[src/rtl/period_timer_ctrl_pkg.sv]
// period_timer_ctrl_pkg: shared state encodings and next-state rule for the period timer
//   ST_W      state register width
//   ST_*      IDLE=0, RUN=1, PAUSE=2, DONE=3
//   next_state  FSM transition with clear dominating start/pause
package period_timer_ctrl_pkg;
   localparam int ST_W = 2;
   localparam logic [ST_W-1:0] ST_IDLE  = 2'd0;
   localparam logic [ST_W-1:0] ST_RUN   = 2'd1;
   localparam logic [ST_W-1:0] ST_PAUSE = 2'd2;
   localparam logic [ST_W-1:0] ST_DONE  = 2'd3;
   // term is count==period; in RUN a one-shot terminal count parks in DONE,
   // an auto-reload one stays in RUN
   function automatic logic [ST_W-1:0] next_state(input logic [ST_W-1:0] st,
                                                  input logic start,
                                                  input logic pause,
                                                  input logic clear,
                                                  input logic term,
                                                  input logic reload);
      return clear ? ST_IDLE :
             (st == ST_IDLE || st == ST_DONE) ? (start ? ST_RUN : st) :
             st == ST_RUN ? (pause ? ST_PAUSE : (term && !reload) ? ST_DONE : ST_RUN) :
             (pause ? ST_PAUSE : ST_RUN);
   endfunction
endpackage

[src/rtl/period_timer_ctrl_ctr_en_reg.sv]
// period_timer_ctrl_ctr_en_reg: Width-bit counter register with sync clear, enable and +1
//   clk_i    clock
//   rst_i    synchronous active-high reset
//   clr_i    synchronous clear (beats enable)
//   en_i     increment enable
//   count_o  registered count
module period_timer_ctrl_ctr_en_reg #(
   parameter int Width = 4
) (
   input  logic             clk_i,
   input  logic             rst_i,
   input  logic             clr_i,
   input  logic             en_i,
   output logic [Width-1:0] count_o
);
   always_ff @(posedge clk_i) begin
      if (rst_i || clr_i) count_o <= '0;
      else if (en_i) count_o <= count_o + Width'(1);
   end
endmodule

[src/rtl/period_timer_ctrl.sv]
// period_timer_ctrl: start/pause/resume/clear sequencer around a +1 counter with one-shot or auto-reload terminal count
//   clk_i     clock
//   rst_i     synchronous active-high reset
//   start_i   start request (IDLE/DONE only)
//   pause_i   level pause (RUN<->PAUSE)
//   clear_i   abort to IDLE, count cleared
//   reload_i  latched on start: 1 auto-reload, 0 one-shot
//   period_i  terminal count, latched on start
//   count_o   current count
//   tick_o    one-cycle terminal-count pulse
//   done_o    one-shot finished
//   busy_o    RUN or PAUSE
module period_timer_ctrl
   import period_timer_ctrl_pkg::*;
#(
   parameter int Width = 4
) (
   input  logic             clk_i,
   input  logic             rst_i,
   input  logic             start_i,
   input  logic             pause_i,
   input  logic             clear_i,
   input  logic             reload_i,
   input  logic [Width-1:0] period_i,
   output logic [Width-1:0] count_o,
   output logic             tick_o,
   output logic             done_o,
   output logic             busy_o
);
   logic [ST_W-1:0]  state_q;
   logic [Width-1:0] period_q;
   logic             reload_q;
   logic             tick_q;
   logic             term;
   logic             in_run;
   logic             load;
   logic             hit;
   logic             clr;
   logic             en;
   always_comb begin
      term   = count_o == period_q;
      in_run = state_q == ST_RUN;
      load   = !clear_i && start_i && (state_q == ST_IDLE || state_q == ST_DONE);
      hit    = in_run && !clear_i && !pause_i && term;
      // a start always begins from zero; an auto-reload terminal count wraps to zero
      clr    = clear_i || load || (hit && reload_q);
      en     = in_run && !clear_i && !pause_i && !term;
   end
   always_ff @(posedge clk_i) begin
      if (rst_i) begin
         state_q  <= ST_IDLE;
         period_q <= '0;
         reload_q <= 1'b0;
         tick_q   <= 1'b0;
      end else begin
         state_q <= next_state(state_q, start_i, pause_i, clear_i, term, reload_q);
         tick_q  <= hit;
         if (load) begin
            period_q <= period_i;
            reload_q <= reload_i;
         end
      end
   end
   period_timer_ctrl_ctr_en_reg #(.Width(Width)) u_ctr (
      .clk_i   (clk_i),
      .rst_i   (rst_i),
      .clr_i   (clr),
      .en_i    (en),
      .count_o (count_o)
   );
   assign tick_o = tick_q;
   assign done_o = state_q == ST_DONE;
   assign busy_o = state_q == ST_RUN || state_q == ST_PAUSE;
endmodule

[config.mk]
export PLATFORM = asap7
export DESIGN_NAME = period_timer_ctrl
export DESIGN_NICKNAME = d
export VERILOG_FILES = /design/src/rtl/period_timer_ctrl_pkg.sv /design/src/rtl/period_timer_ctrl_ctr_en_reg.sv /design/src/rtl/period_timer_ctrl.sv
export SDC_FILE = /design/constraint.sdc
export NUM_CORES = 1
export LEC_CHECK = 0
export BUFFER_PORTS_ARGS = -buffer_cell BUFx2_ASAP7_75t_R
export CORE_MARGIN = 3
export CORE_UTILIZATION = 31
export CORNER = BC
export CTS_CLUSTER_SIZE = 28
export DETAILED_ROUTE_END_ITERATION = 12
export PLACE_DENSITY = 0.61
export SYNTH_ARGS = -nofsm -noshare
export SYNTH_HDL_FRONTEND = slang
export SYNTH_SLANG_ARGS = --single-unit
[constraint.sdc]
# times in ps, capacitances in fF
create_clock -name clk_i -period 180 [get_ports clk_i]
set_input_delay 54 -clock clk_i [delete_from_list [all_inputs] [get_ports clk_i]]
set_output_delay 54 -clock clk_i [all_outputs]
set_load 1 [all_outputs]
==> reports/summary.txt, run 1 <==
OUTCOME
------------------------------------------------------------------------------------------
Status ......................................................................    completed

SETUP PATH
------------------------------------------------------------------------------------------
Largest fanout on the critical path .........................................            7
Data arrival time at the worst-slack endpoint ...............................       122 ps
Biggest cell delay along the critical path ..................................        47 ps
Critical Path Start Type ....................................................         flop
Worst setup path category ...................................................      reg2out
Cell Chain, Critical Path ................................................... BUFx3 -> NOR2x1 -> BUFx3
Number of cells on the critical path ........................................            3
Type of destination of the critical path ....................................  output port
Most used cell along the critical path ...................................... BUFx3_ASAP7_75t_R
Cell with the largest stage delay on the worst path ......................... DFFHQNx1_ASAP7_75t_R
R2R cell count ..............................................................            5
Crit-path leading delay family ..............................................   flip-flops
Required time worst endpoint ................................................       126 ps
Critical path buffer and inverter count .....................................            2

POWER AND IR DROP
------------------------------------------------------------------------------------------
Worst vdd ir ................................................................      6960 uV
Leakage power total .........................................................      9.42 nW
Power density normalized to cell area ....................................... 16800 nW/um^2

CLOCKING
------------------------------------------------------------------------------------------
Number of clock sinks seen by CTS ...........................................           12
Clk Tree Root Cell .......................................................... BUFx2_ASAP7_75t_R
Number of levels the H-tree was split into ..................................            1
Inserted Clock Buffers ......................................................            3
Clock tree from TritonCTS ...................................................         done
Clk buf depth ...............................................................            2
Register clock-pin slew on the reported worst setup and hold paths ..........        18 ps
Insertion delay of the later-clocked pin in the worst-skew pair .............        31 ps

STA
------------------------------------------------------------------------------------------
Final Slew Violations .......................................................            0
Crit share post-route .......................................................        97.9%
Setup repair after global routing missed its margin .........................         true
Count of final setup violators ..............................................            0
FMAX ........................................................................     5680 MHz
Shortest clock period the worst path allows after layout ....................       176 ps
Tightest hold margin ........................................................      33.4 ps
Final hold violation count ..................................................            0
Slew at the pin closest to its max-slew limit ...............................      57.2 ps
Max_slew headroom ...........................................................        82.1%
Final setup margin ..........................................................      3.79 ps
Worst setup skew after layout ...............................................      2.27 ps

GLOBAL ROUTE
------------------------------------------------------------------------------------------
Number of global-route vias before repair ...................................          773
GRT overflow ................................................................            0
Largest net degree at the start of global routing ...........................           11
Global-route wire length before repair ......................................       360 um
Overall Global Routing Usage ................................................        2.09%

YOSYS
------------------------------------------------------------------------------------------
Area fraction in and, or, nand and nor cells after synthesis ................        25.6%
Synth Instances .............................................................           80
Asr flop ratio synth ........................................................           0%
Fraction of the yosys area taken by sequential cells ........................        33.3%
Most frequent cell after synthesis .......................................... DFFHQNx1_ASAP7_75t_R
Post-synth top cells ........................................................ 12 x DFFHQNx1_ASAP7_75t_R, 11 x INVx1_ASAP7_75t_R, 10 x NAND2x1_ASAP7_75t_R
Number of synthesized register bits .........................................           12
XOR/XNOR share of the synthesized area ......................................        14.3%
Largest family of logic cells by synthesized area ........................... simple AND/OR/NAND/NOR gates
Average cell area after synthesis ...........................................  0.131 sq um
Synthesized area ............................................................   10.5 sq um
Synthesized-area fraction occupied by ao, oa, aoi and oai cells .............        18.1%
Primary FF master, synth .................................................... DFFHQNx1_ASAP7_75t_R
Post-synth net total ........................................................           90
Share of synthesized cell area in full adder, half adder and majority cells .           0%
Library cell occupying the most area in the post-synthesis netlist .......... DFFHQNx1_ASAP7_75t_R
Number of warnings printed during yosys synthesis ...........................            1
Synth area leaders .......................................................... DFFHQNx1_ASAP7_75t_R 33%, NAND2x1_ASAP7_75t_R 8.3%, OA211x2_ASAP7_75t_R 7.8%
Area fraction of the dominant cell type after synthesis .....................        33.3%
Synth cell types ............................................................           20

FINISH
------------------------------------------------------------------------------------------
ANT cells ...................................................................            0
Signed area change from the synthesized netlist to the final layout .........        33.2%
Share of cells above drive strength 1 .......................................        45.0%
Post-layout nets ............................................................          122
Filler-free cell count of the finished design ...............................          151
Util after Layout ...........................................................        44.8%

FLOW RUN
------------------------------------------------------------------------------------------
Max_cap viols ...............................................................            0

DETAILED ROUTING
------------------------------------------------------------------------------------------
Number of nets still failing antenna checks after routing ...................            0
Routed wire length ..........................................................       234 um
Detailed Route Iter0 Violations .............................................            9
Remaining design rule violation count .......................................            0
Post-DR vias/cell ...........................................................         5.34
Pre-Repair DR Iteration Count ...............................................            2
Drt wl/cell .................................................................      1.55 um
Via Count ...................................................................          806

PLACEMENT
------------------------------------------------------------------------------------------
Cell Count Post-Placement ...................................................          143
Pre-CTS WS ..................................................................      8.39 ps
DP HPWL .....................................................................       202 um
Port buffer count ...........................................................           16
Weighted congestion reported at the end of routability-driven placement .....        0.490

HOLD PATH
------------------------------------------------------------------------------------------
Hold path depth .............................................................            2
Type of the worst min-delay path ............................................       in2reg

FLOORPLAN
------------------------------------------------------------------------------------------
Row count ...................................................................           20
Die X .......................................................................      11.8 um
Area of the core region .....................................................   31.2 sq um
Y dimension of the die ......................................................      11.8 um
Area of the die .............................................................    140 sq um
Starting density of the core ................................................        33.6%
Ports placed on the boundary ................................................           17

==> layer usage <==
| layer | wire length [um] | GRT usage, % |
|---|---|---|
| M7 | 0 | 0 |
| M2 | 78 | 3.64 |
| M3 | 105 | 3.86 |
| M6 | 0 | 0 |
| M5 | 15 | 1.26 |
| M4 | 34 | 1.65 |
==> per-stage QoR <==
step | instance area [sq um] | TNS, ps | power, W
finish | 14.0 | 0 | 0.000235
global placement | 13.3 | 0 | 0.000164
floorplan | 10.5 | 0 | 0.000156
CTS | 13.7 | 0 | 0.000235
detailed placement | 13.3 | 0 | 0.000165
global route | 14.0 | -0.449 | 0.000241
==> power by group <==
group          leakage, nW  internal [W]   total, W  switching (W)
combinational         7.20     0.0000284  0.0000533      0.0000249
sequential            2.01      0.000106   0.000110     0.00000392
clock                0.217     0.0000358  0.0000722      0.0000364
==> path summary, 6_finish.rpt <==
check | startpoint | to | slack [ps]
worst min register to register | reload_q$_SDFFE_PP0P_ | reload_q$_SDFFE_PP0P_ | 60
worst max-delay path | state_q[0]$_SDFFE_PP0P_ | done_o | 4
worst max register to register | u_ctr.count_o[2]$_SDFFE_PP0P_ | state_q[1]$_SDFFE_PP0P_ | 11
worst min-delay path | rst_i | state_q[1]$_SDFFE_PP0P_ | 33
==> kinds of logic after synthesis <==
group | after synthesis
buffers and inverters | 14
AO/OA/AOI/OAI | 16
AND/OR/NAND/NOR | 29
XOR/XNOR | 9
flip-flops | 12
==> cells in the final DEF, fill, tap and decap left out, drive strengths merged <==
cell,n
AND3,4
AND4,2
AND5,1
AO21,4
AO31,1
AOI211,1
BUF,34
DFFHQN,12
INV,11
NAND2,10
NOR2,3
OA21,2
OA211,7
OAI21,1
OR3,4
OR4,4
OR5,1
XNOR2,4
XOR2,5
==> state kept, by name (all words and copies together) (netlist names) <==
register       flops
tick_o             1
reload_q           1
state_q            2
u_ctr.count_o      4
period_q           4
==> layout make-up <==
| type | count | area, sq um |
|---|---|---|
| Sequential cell | 12 | 3.51 |
| Timing Repair Buffer | 30 | 2.41 |
| Fill cell | 178 | 17.2 |
| Tap cell | 40 | 1.17 |
| Clock buffer | 4 | 0.335 |
| Inverter | 11 | 0.481 |
| Multi-Input combinational cell | 54 | 6.08 |
==> timing repair <==
item                                    CTS  global route
hold buffers                              0             0
cloned                                    0             0
endpoints found under the setup margin    2             2
setup buffers                             1             3
gates resized for setup                   1             1
(Power assumes the default switching activity.)
==> run 2, diff against run 1 <==
CTS_BUF_LIST = BUFx16f_ASAP7_75t_R   (was unset)
==> reports/summary.txt, run 2 (same netlist as run 1, synthesis figures left out) <==
STA
--------------------------------------------------------------------------------------
Shortest clock period the worst path allows after layout ................       175 ps   -1.37 ps
Slew at the pin closest to its max-slew limit ...........................      57.0 ps   -0.186 ps
Tightest hold margin ....................................................      37.6 ps   +4.17 ps
Total negative setup slack ..............................................         0 ps   unchanged
Worst setup skew after layout ...........................................     0.993 ps   -1.28 ps
Max_slew headroom .......................................................        82.2%   about the same
Crit share post-route ...................................................        97.1%   -0.76 points
FMAX ....................................................................     5720 MHz   +0.78%
Count of final setup violators ..........................................            0   unchanged
Final Slew Violations ...................................................            0   unchanged
Final hold violation count ..............................................            0   unchanged
Setup repair after global routing missed its margin .....................        false

POWER AND IR DROP
--------------------------------------------------------------------------------------
Leakage power total .....................................................      9.60 nW   +1.8%
Power density normalized to cell area ................................... 25700 nW/um^2   +53%
Worst vdd ir ............................................................     12100 uV   +75%
Power consumption .......................................................   0.000368 W   +56%

DETAILED ROUTING
--------------------------------------------------------------------------------------
Post-DR vias/cell .......................................................         5.31   -0.47%
Routed wire length ......................................................       237 um   +1.3%
Drt wl/cell .............................................................      1.61 um   +4.0%
Pre-Repair DR Iteration Count ...........................................            2   unchanged
Detailed Route Iter0 Violations .........................................           15   +6
Number of nets still failing antenna checks after routing ...............            0   unchanged
Via Count ...............................................................          781   -3.1%
Remaining design rule violation count ...................................            0   unchanged

CLOCKING
--------------------------------------------------------------------------------------
Number of clock sinks seen by CTS .......................................           12   unchanged
Clk Tree Root Cell ...................................................... BUFx16f_ASAP7_75t_R
Clock tree from TritonCTS ...............................................         done
Register clock-pin slew on the reported worst setup and hold paths ......         7 ps   -12 ps
Inserted Clock Buffers ..................................................            3   unchanged
Post-cts repair resize count ............................................            0   -1
Insertion delay of the later-clocked pin in the worst-skew pair .........        28 ps   -3 ps
Post-CTS setup buffer count .............................................            0   -1
Clk buf depth ...........................................................            2   unchanged
Number of levels the H-tree was split into ..............................            1   unchanged
Hold buffer count at CTS ................................................            0   unchanged

SETUP PATH
--------------------------------------------------------------------------------------
Critical path buffer and inverter count .................................            2   unchanged
Required time worst endpoint ............................................       126 ps   about the same
Largest fanout on the critical path .....................................            5   -2
R2R cell count ..........................................................            4   -1
Cell Chain, Critical Path ............................................... BUFx3 -> NOR2x1 -> BUFx2
R2R setup slack .........................................................        16 ps   +5 ps
Reg2reg end ............................................................. state_q[1]$_SDFFE_PP0P_
Biggest cell delay along the critical path ..............................        49 ps   +2 ps
Launching point of the worst reg2reg path ............................... period_q[1]$_SDFFE_PP0P_
Number of cells on the critical path ....................................            3   unchanged
Crit-path leading delay family ..........................................   flip-flops
Critical Path Start Type ................................................         flop
Worst setup path category ...............................................      reg2out
Data arrival time at the worst-slack endpoint ...........................       121 ps   about the same
Cell with the largest stage delay on the worst path ..................... DFFHQNx1_ASAP7_75t_R
Type of destination of the critical path ................................  output port

FLOORPLAN
--------------------------------------------------------------------------------------
Row count ...............................................................           20   unchanged
Y dimension of the die ..................................................      11.8 um   unchanged
Starting density of the core ............................................        33.6%   unchanged
Ports placed on the boundary ............................................           17   unchanged
Die X ...................................................................      11.8 um   unchanged
Area of the core region .................................................   31.2 sq um   unchanged
Area of the die .........................................................    140 sq um   unchanged

HOLD PATH
--------------------------------------------------------------------------------------
Type of the worst min-delay path ........................................       in2reg
Hold Crit Start .........................................................        rst_i
Hold path depth .........................................................            2   unchanged
Destination of the worst hold path ...................................... state_q[1]$_SDFFE_PP0P_

FINISH
--------------------------------------------------------------------------------------
Share of cells above drive strength 1 ...................................        42.1%   -3.0 points
Final cell area excluding filler cells ..................................   14.3 sq um   +2.2%
Util after Layout .......................................................        45.8%   +0.98 points
Post-layout nets ........................................................          118   -3.3%
Largest registers ....................................................... period_q x4, u_ctr.count_o x4, state_q x2
Top library cells by usage in the layout, fill and taps aside ........... 16 x BUFx2_ASAP7_75t_R, 12 x DFFHQNx1_ASAP7_75t_R, 11 x INVx1_ASAP7_75t_R, 10 x NAND2x1_ASAP7_75t_R, 10 x BUFx3_ASAP7_75t_R
ANT cells ...............................................................            0   unchanged
Signed area change from the synthesized netlist to the final layout .....        36.1%
Commonest non-fill, non-tap cell in the layout .......................... BUFx2_ASAP7_75t_R

PLACEMENT
--------------------------------------------------------------------------------------
Area of placed instances ................................................   13.3 sq um   unchanged
DP HPWL .................................................................       202 um   unchanged
Weighted congestion reported at the end of routability-driven placement .        0.490   unchanged
Port buffer count .......................................................           16   unchanged

FLOW RUN
--------------------------------------------------------------------------------------
Max_cap viols ...........................................................            0   unchanged

GLOBAL ROUTE
--------------------------------------------------------------------------------------
Largest net degree at the start of global routing .......................           11   unchanged
Overall Global Routing Usage ............................................        2.18%   +0.089 points
GRT overflow ............................................................            0   unchanged
Number of global-route vias before repair ...............................          777   +0.52%
Global-route wire length before repair ..................................       374 um   +3.9%

OUTCOME
--------------------------------------------------------------------------------------
Status ..................................................................    completed

==> run 2: cell types whose count changed in the layout (fill, tap and decap cells not counted) <==
cell	change
BUFx4f_ASAP7_75t_R	-1
BUFx2_ASAP7_75t_R	-2
BUFx3_ASAP7_75t_R	-5
INVx2_ASAP7_75t_R	+1
DFFHQNx2_ASAP7_75t_R	-1
DFFHQNx1_ASAP7_75t_R	+1
BUFx16f_ASAP7_75t_R	+3
==> run 2: how the worst max path moves through the flow <==
stage | from | to | slack [ps]
after floorplan | u_ctr.count_o[0]$_SDFFE_PP0P_ | state_q[1]$_SDFFE_PP0P_ | 16
after global placement | clear_i | u_ctr.count_o[3]$_SDFFE_PP0P_ | 9
after detailed placement | clear_i | u_ctr.count_o[3]$_SDFFE_PP0P_ | 8
after CTS | state_q[1]$_SDFFE_PP0P_ | done_o | 4
after global routing | state_q[1]$_SDFFE_PP0P_ | done_o | 2
final | state_q[1]$_SDFFE_PP0P_ | done_o | 5
==> run 2: area by class of cell <==
type | instances | area [sq um]
inverter | 11 | 0.481
timing repair buffer | 26 | 2.04
multi-input combinational | 54 | 6.08
fill | 172 | 16.9
sequential | 12 | 3.50
clock inverter | 1 | 0.0583
clock buffer | 3 | 0.962
tap | 40 | 1.17
==> run 2: stage by stage <==
step / setup WS (ps) / std cells
2_1_floorplan: 16.1 / 80
3_3_place_gp: 9.08 / 143
3_5_place_dp: 8.39 / 143
4_1_cts: 4.28 / 147
5_1_grt: 2.33 / 147
6_report: 5.16 / 147
==> run 2: worst reg2reg max path: cells and delay by family, from the launching register on <==
kind / cells / stage delay (ps)
AOI/OAI and AO/OA: 1 / 11
and+or+nand+nor: 2 / 79
DFF: 1 / 41
xor gates and xnor gates: 1 / 21
==> run 2: routing by layer <==
metal  wire length (um)  vias to the layer above  part of all wire (%)  track usage (%)
M1                    -                      326                     -                -
M2                   78                      397                    33             3.84
M3                  106                       44                    45             4.01
M4                   34                       14                    14             1.65
M5                   16                        0                   6.8             1.35
M6                    0                        0                     0                0
M7                    0                        -                     0                0
==> run 2: report_power, final <==
part | internal (W) | switching [W]
logic | 0.0000269 | 0.0000246
registers | 0.000107 | 0.00000408
clock network | 0.000153 | 0.0000512
total | 0.000288 | 0.0000799
==> run 3, diff against run 2 <==
ABC_AREA = 1   (was unset)
PLACE_DENSITY = 0.6   (was 0.61)
TNS_END_PERCENT = 30   (was unset)
==> reports/summary.txt, run 3 <==
CLOCKING
--------------------------------------------------------------------------------------
Insertion delay of the later-clocked pin in the worst-skew pair .........        27 ps   about the same
Register clock-pin slew on the reported worst setup and hold paths ......         6 ps   about the same
Number of levels the H-tree was split into ..............................            1   unchanged
Number of clock sinks seen by CTS .......................................           12   unchanged
Clock tree from TritonCTS ...............................................         done
Clk Tree Root Cell ...................................................... BUFx16f_ASAP7_75t_R
Inserted Clock Buffers ..................................................            3   unchanged
Post-CTS setup buffer count .............................................            0   unchanged
Hold buffer count at CTS ................................................            0   unchanged
Clk buf depth ...........................................................            2   unchanged
Post-cts repair resize count ............................................            0   unchanged

STA
--------------------------------------------------------------------------------------
FMAX ....................................................................     5660 MHz   -1.0%
Worst setup skew after layout ...........................................     0.809 ps   -0.184 ps
Max_slew headroom .......................................................        77.2%   -5.0 points
Slew at the pin closest to its max-slew limit ...........................      73.1 ps   +16.1 ps
Final Slew Violations ...................................................            0   unchanged
Crit share post-route ...................................................        98.1%   +1.0 points
Tightest hold margin ....................................................      42.0 ps   +4.47 ps
Shortest clock period the worst path allows after layout ................       177 ps   +1.82 ps
Final hold violation count ..............................................            0   unchanged
Setup repair after global routing missed its margin .....................        false
Total negative setup slack ..............................................         0 ps   unchanged
Count of final setup violators ..........................................            0   unchanged

YOSYS
--------------------------------------------------------------------------------------
Synthesized area ........................................................   11.3 sq um   +7.9%
Asr flop ratio synth ....................................................           0%   unchanged
Number of synthesized register bits .....................................           12   unchanged
Primary FF master, synth ................................................ DFFHQNx1_ASAP7_75t_R
Fraction of the yosys area taken by sequential cells ....................        30.9%   -2.4 points
Average cell area after synthesis .......................................  0.135 sq um   +2.8%
Post-synth top cells .................................................... 21 x NOR2x1_ASAP7_75t_R, 12 x DFFHQNx1_ASAP7_75t_R, 7 x INVx1_ASAP7_75t_R, 7 x XOR2x2_ASAP7_75t_R, 6 x NAND2x1_ASAP7_75t_R
Most frequent cell after synthesis ...................................... NOR2x1_ASAP7_75t_R
Number of warnings printed during yosys synthesis .......................            1   unchanged
Synth area leaders ...................................................... DFFHQNx1_ASAP7_75t_R 31%, NOR2x1_ASAP7_75t_R 16%, XOR2x2_ASAP7_75t_R 9.9%
Synth Instances .........................................................           84   +5.0%
Post-synth net total ....................................................           94   +4.4%
Library cell occupying the most area in the post-synthesis netlist ...... DFFHQNx1_ASAP7_75t_R
Area fraction of the dominant cell type after synthesis .................        30.9%   -2.4 points
Synth cell types ........................................................           20   unchanged

DETAILED ROUTING
--------------------------------------------------------------------------------------
Detailed Route Iter0 Violations .........................................            1   -14
Amount of wire on M3 after detailed routing .............................        78 um   -26%
Post-DR vias/cell .......................................................         4.69   -12%
Routed length on M4 .....................................................        28 um   -18%
Drt wl/cell .............................................................      1.32 um   -18%
Pre-Repair DR Iteration Count ...........................................            2   unchanged
Via Count ...............................................................          680   -13%
Length of routed wiring on M2 ...........................................        73 um   -6.4%
Number of nets still failing antenna checks after routing ...............            0   unchanged
Remaining design rule violation count ...................................            0   unchanged
Routed wire length ......................................................       192 um   -19%

FINISH
--------------------------------------------------------------------------------------
Post-layout nets ........................................................          115   -2.5%
Commonest non-fill, non-tap cell in the layout .......................... NOR2x1_ASAP7_75t_R
Final cell area excluding filler cells ..................................   14.6 sq um   +2.0%
Count of fill cells added during filler insertion .......................          183   +6.4%
Largest registers ....................................................... period_q x4, u_ctr.count_o x4, state_q x2
Top library cells by usage in the layout, fill and taps aside ........... 21 x NOR2x1_ASAP7_75t_R, 16 x BUFx2_ASAP7_75t_R, 12 x DFFHQNx1_ASAP7_75t_R, 7 x INVx1_ASAP7_75t_R, 7 x XOR2x2_ASAP7_75t_R
ANT cells ...............................................................            0   unchanged
Signed area change from the synthesized netlist to the final layout .....        28.7%
Share of cells above drive strength 1 ...................................        39.8%   -2.3 points
Util after Layout .......................................................        42.9%   -2.9 points

FLOORPLAN
--------------------------------------------------------------------------------------
Row count ...............................................................           21   +5.0%
Area of the die .........................................................    145 sq um   +3.9%
Ports placed on the boundary ............................................           17   unchanged
Y dimension of the die ..................................................      12.0 um   +1.9%
Area of the core region .................................................   34.0 sq um   +8.9%
Die X ...................................................................      12.0 um   +1.9%
Starting density of the core ............................................        33.3%   -0.31 points

POWER AND IR DROP
--------------------------------------------------------------------------------------
Worst vdd ir ............................................................      5510 uV   -55%
Leakage power total .....................................................      8.89 nW   -7.3%
Power consumption .......................................................   0.000352 W   -4.2%
Internal power summed over all cells ....................................   0.000280 W   -2.7%
Reported net switching power ............................................  0.0000723 W   -9.5%
Clock group share of total power ........................................        56.0%   +0.3 points
Power density normalized to cell area ................................... 24200 nW/um^2   -6.1%
Relative contribution of sequential cells to total power ................        31.8%   +1.5 points
Switching Share .........................................................        20.5%   -1.2 points
Share of total power in combinational logic .............................        12.2%   -1.8 points

GLOBAL ROUTE
--------------------------------------------------------------------------------------
Global-route wire length before repair ..................................       296 um   -21%
GRT overflow ............................................................            0   unchanged
Largest net degree at the start of global routing .......................           11   unchanged
Overall Global Routing Usage ............................................        1.70%   -0.48 points
Number of global-route vias before repair ...............................          666   -14%

PLACEMENT
--------------------------------------------------------------------------------------
Weighted congestion reported at the end of routability-driven placement .        0.464   -5.3%
Port buffer count .......................................................           16   unchanged
DP HPWL .................................................................       168 um   -17%
Area of placed instances ................................................   13.6 sq um   +2.6%

FLOW RUN
--------------------------------------------------------------------------------------
Max_cap viols ...........................................................            0   unchanged

SETUP PATH
--------------------------------------------------------------------------------------
Required time worst endpoint ............................................       126 ps   about the same
Data arrival time at the worst-slack endpoint ...........................       123 ps   +2 ps
Largest fanout on the critical path .....................................            6   +1
Worst setup path category ...............................................      reg2out
Type of destination of the critical path ................................  output port
Critical Path Start Type ................................................         flop

HOLD PATH
--------------------------------------------------------------------------------------
Type of the worst min-delay path ........................................       in2reg

OUTCOME
--------------------------------------------------------------------------------------
Status ..................................................................    completed

==> run 3: changes by cell type in the layout (fill, tap and decap cells not counted), moves of 4 or more <==
cell	change
AOI211x1_ASAP7_75t_R	+4
NAND2x1_ASAP7_75t_R	-4
BUFx3_ASAP7_75t_R	-7
OA211x2_ASAP7_75t_R	-7
XOR2x2_ASAP7_75t_R	+6
INVx1_ASAP7_75t_R	-4
OR4x1_ASAP7_75t_R	-4
NOR2x1_ASAP7_75t_R	+18
==> run 3: area by class of cell <==
class,instances,area [sq um],share of cell area (%)
clock buffers,3,0.962,6.60
well taps,42,1.22,8.40
inverters,7,0.306,2.10
multi-input cells,62,7.16,49.1
flip-flops and latches,12,3.50,24.0
repair buffers,19,1.43,9.80
==> run 3: worst max-delay path, stage by stage, from the launching register on <==
cell,delay (ps)
DFFHQNx1_ASAP7_75t_R,43
XOR2x2_ASAP7_75t_R,34
BUFx2_ASAP7_75t_R,17
==> run 3: path summary, 6_finish.rpt <==
path	startpoint	to	slack [ps]	depth (start not counted)
worst max-delay path	state_q[0]$_SDFFE_PP0P_	busy_o	3	2
worst min-delay path	period_i[1]	period_q[1]$_SDFFE_PP0P_	42	3
worst max register to register	state_q[0]$_SDFFE_PP0P_	period_q[0]$_SDFFE_PP0P_	19	4
worst min register to register	period_q[0]$_SDFFE_PP0P_	period_q[0]$_SDFFE_PP0P_	46	1
==> run 3: per-stage QoR <==
step	setup slack [ps]	cells
final	3.33	145
after global routing	0.620	145
after CTS	0.211	145
after detailed placement	9.99	142
after global placement	11.6	142
after floorplan	27.6	84
==> run 3: cell families (layout without fill, tap and decap cells) <==
logic type / after synthesis / after routing / synth area share [%]
AND/OR/NAND/NOR: 34 / 34 / 27.4
buffers and inverters: 10 / 29 / 5.92
flip-flops: 12 / 12 / 30.9
XOR/XNOR: 13 / 13 / 18.5
AO/OA/AOI/OAI: 15 / 15 / 17.2
==> run 3: routing by layer <==
metal  vias to the layer above  share of wire (%)  GRT usage, %
M5                           0                6.3          1.12
M2                         339                 38          3.07
M3                          26                 41          2.72
M4                          12                 15          1.62
M7                           -                  0             0
M6                           0                  0             0
M1                         303                  -             -
==> run 3: power groups by stage <==
| stage | logic, W | registers (W) | clock network (W) |
|---|---|---|---|
| final | 0.0000429 | 0.000112 | 0.000197 |
| after detailed placement | 0.0000432 | 0.000114 | 0 |
| after CTS | 0.0000433 | 0.000112 | 0.000199 |
| after global placement | 0.0000430 | 0.000114 | 0 |
| after global routing | 0.0000447 | 0.000112 | 0.000202 |
| after floorplan | 0.0000360 | 0.000114 | 0 |
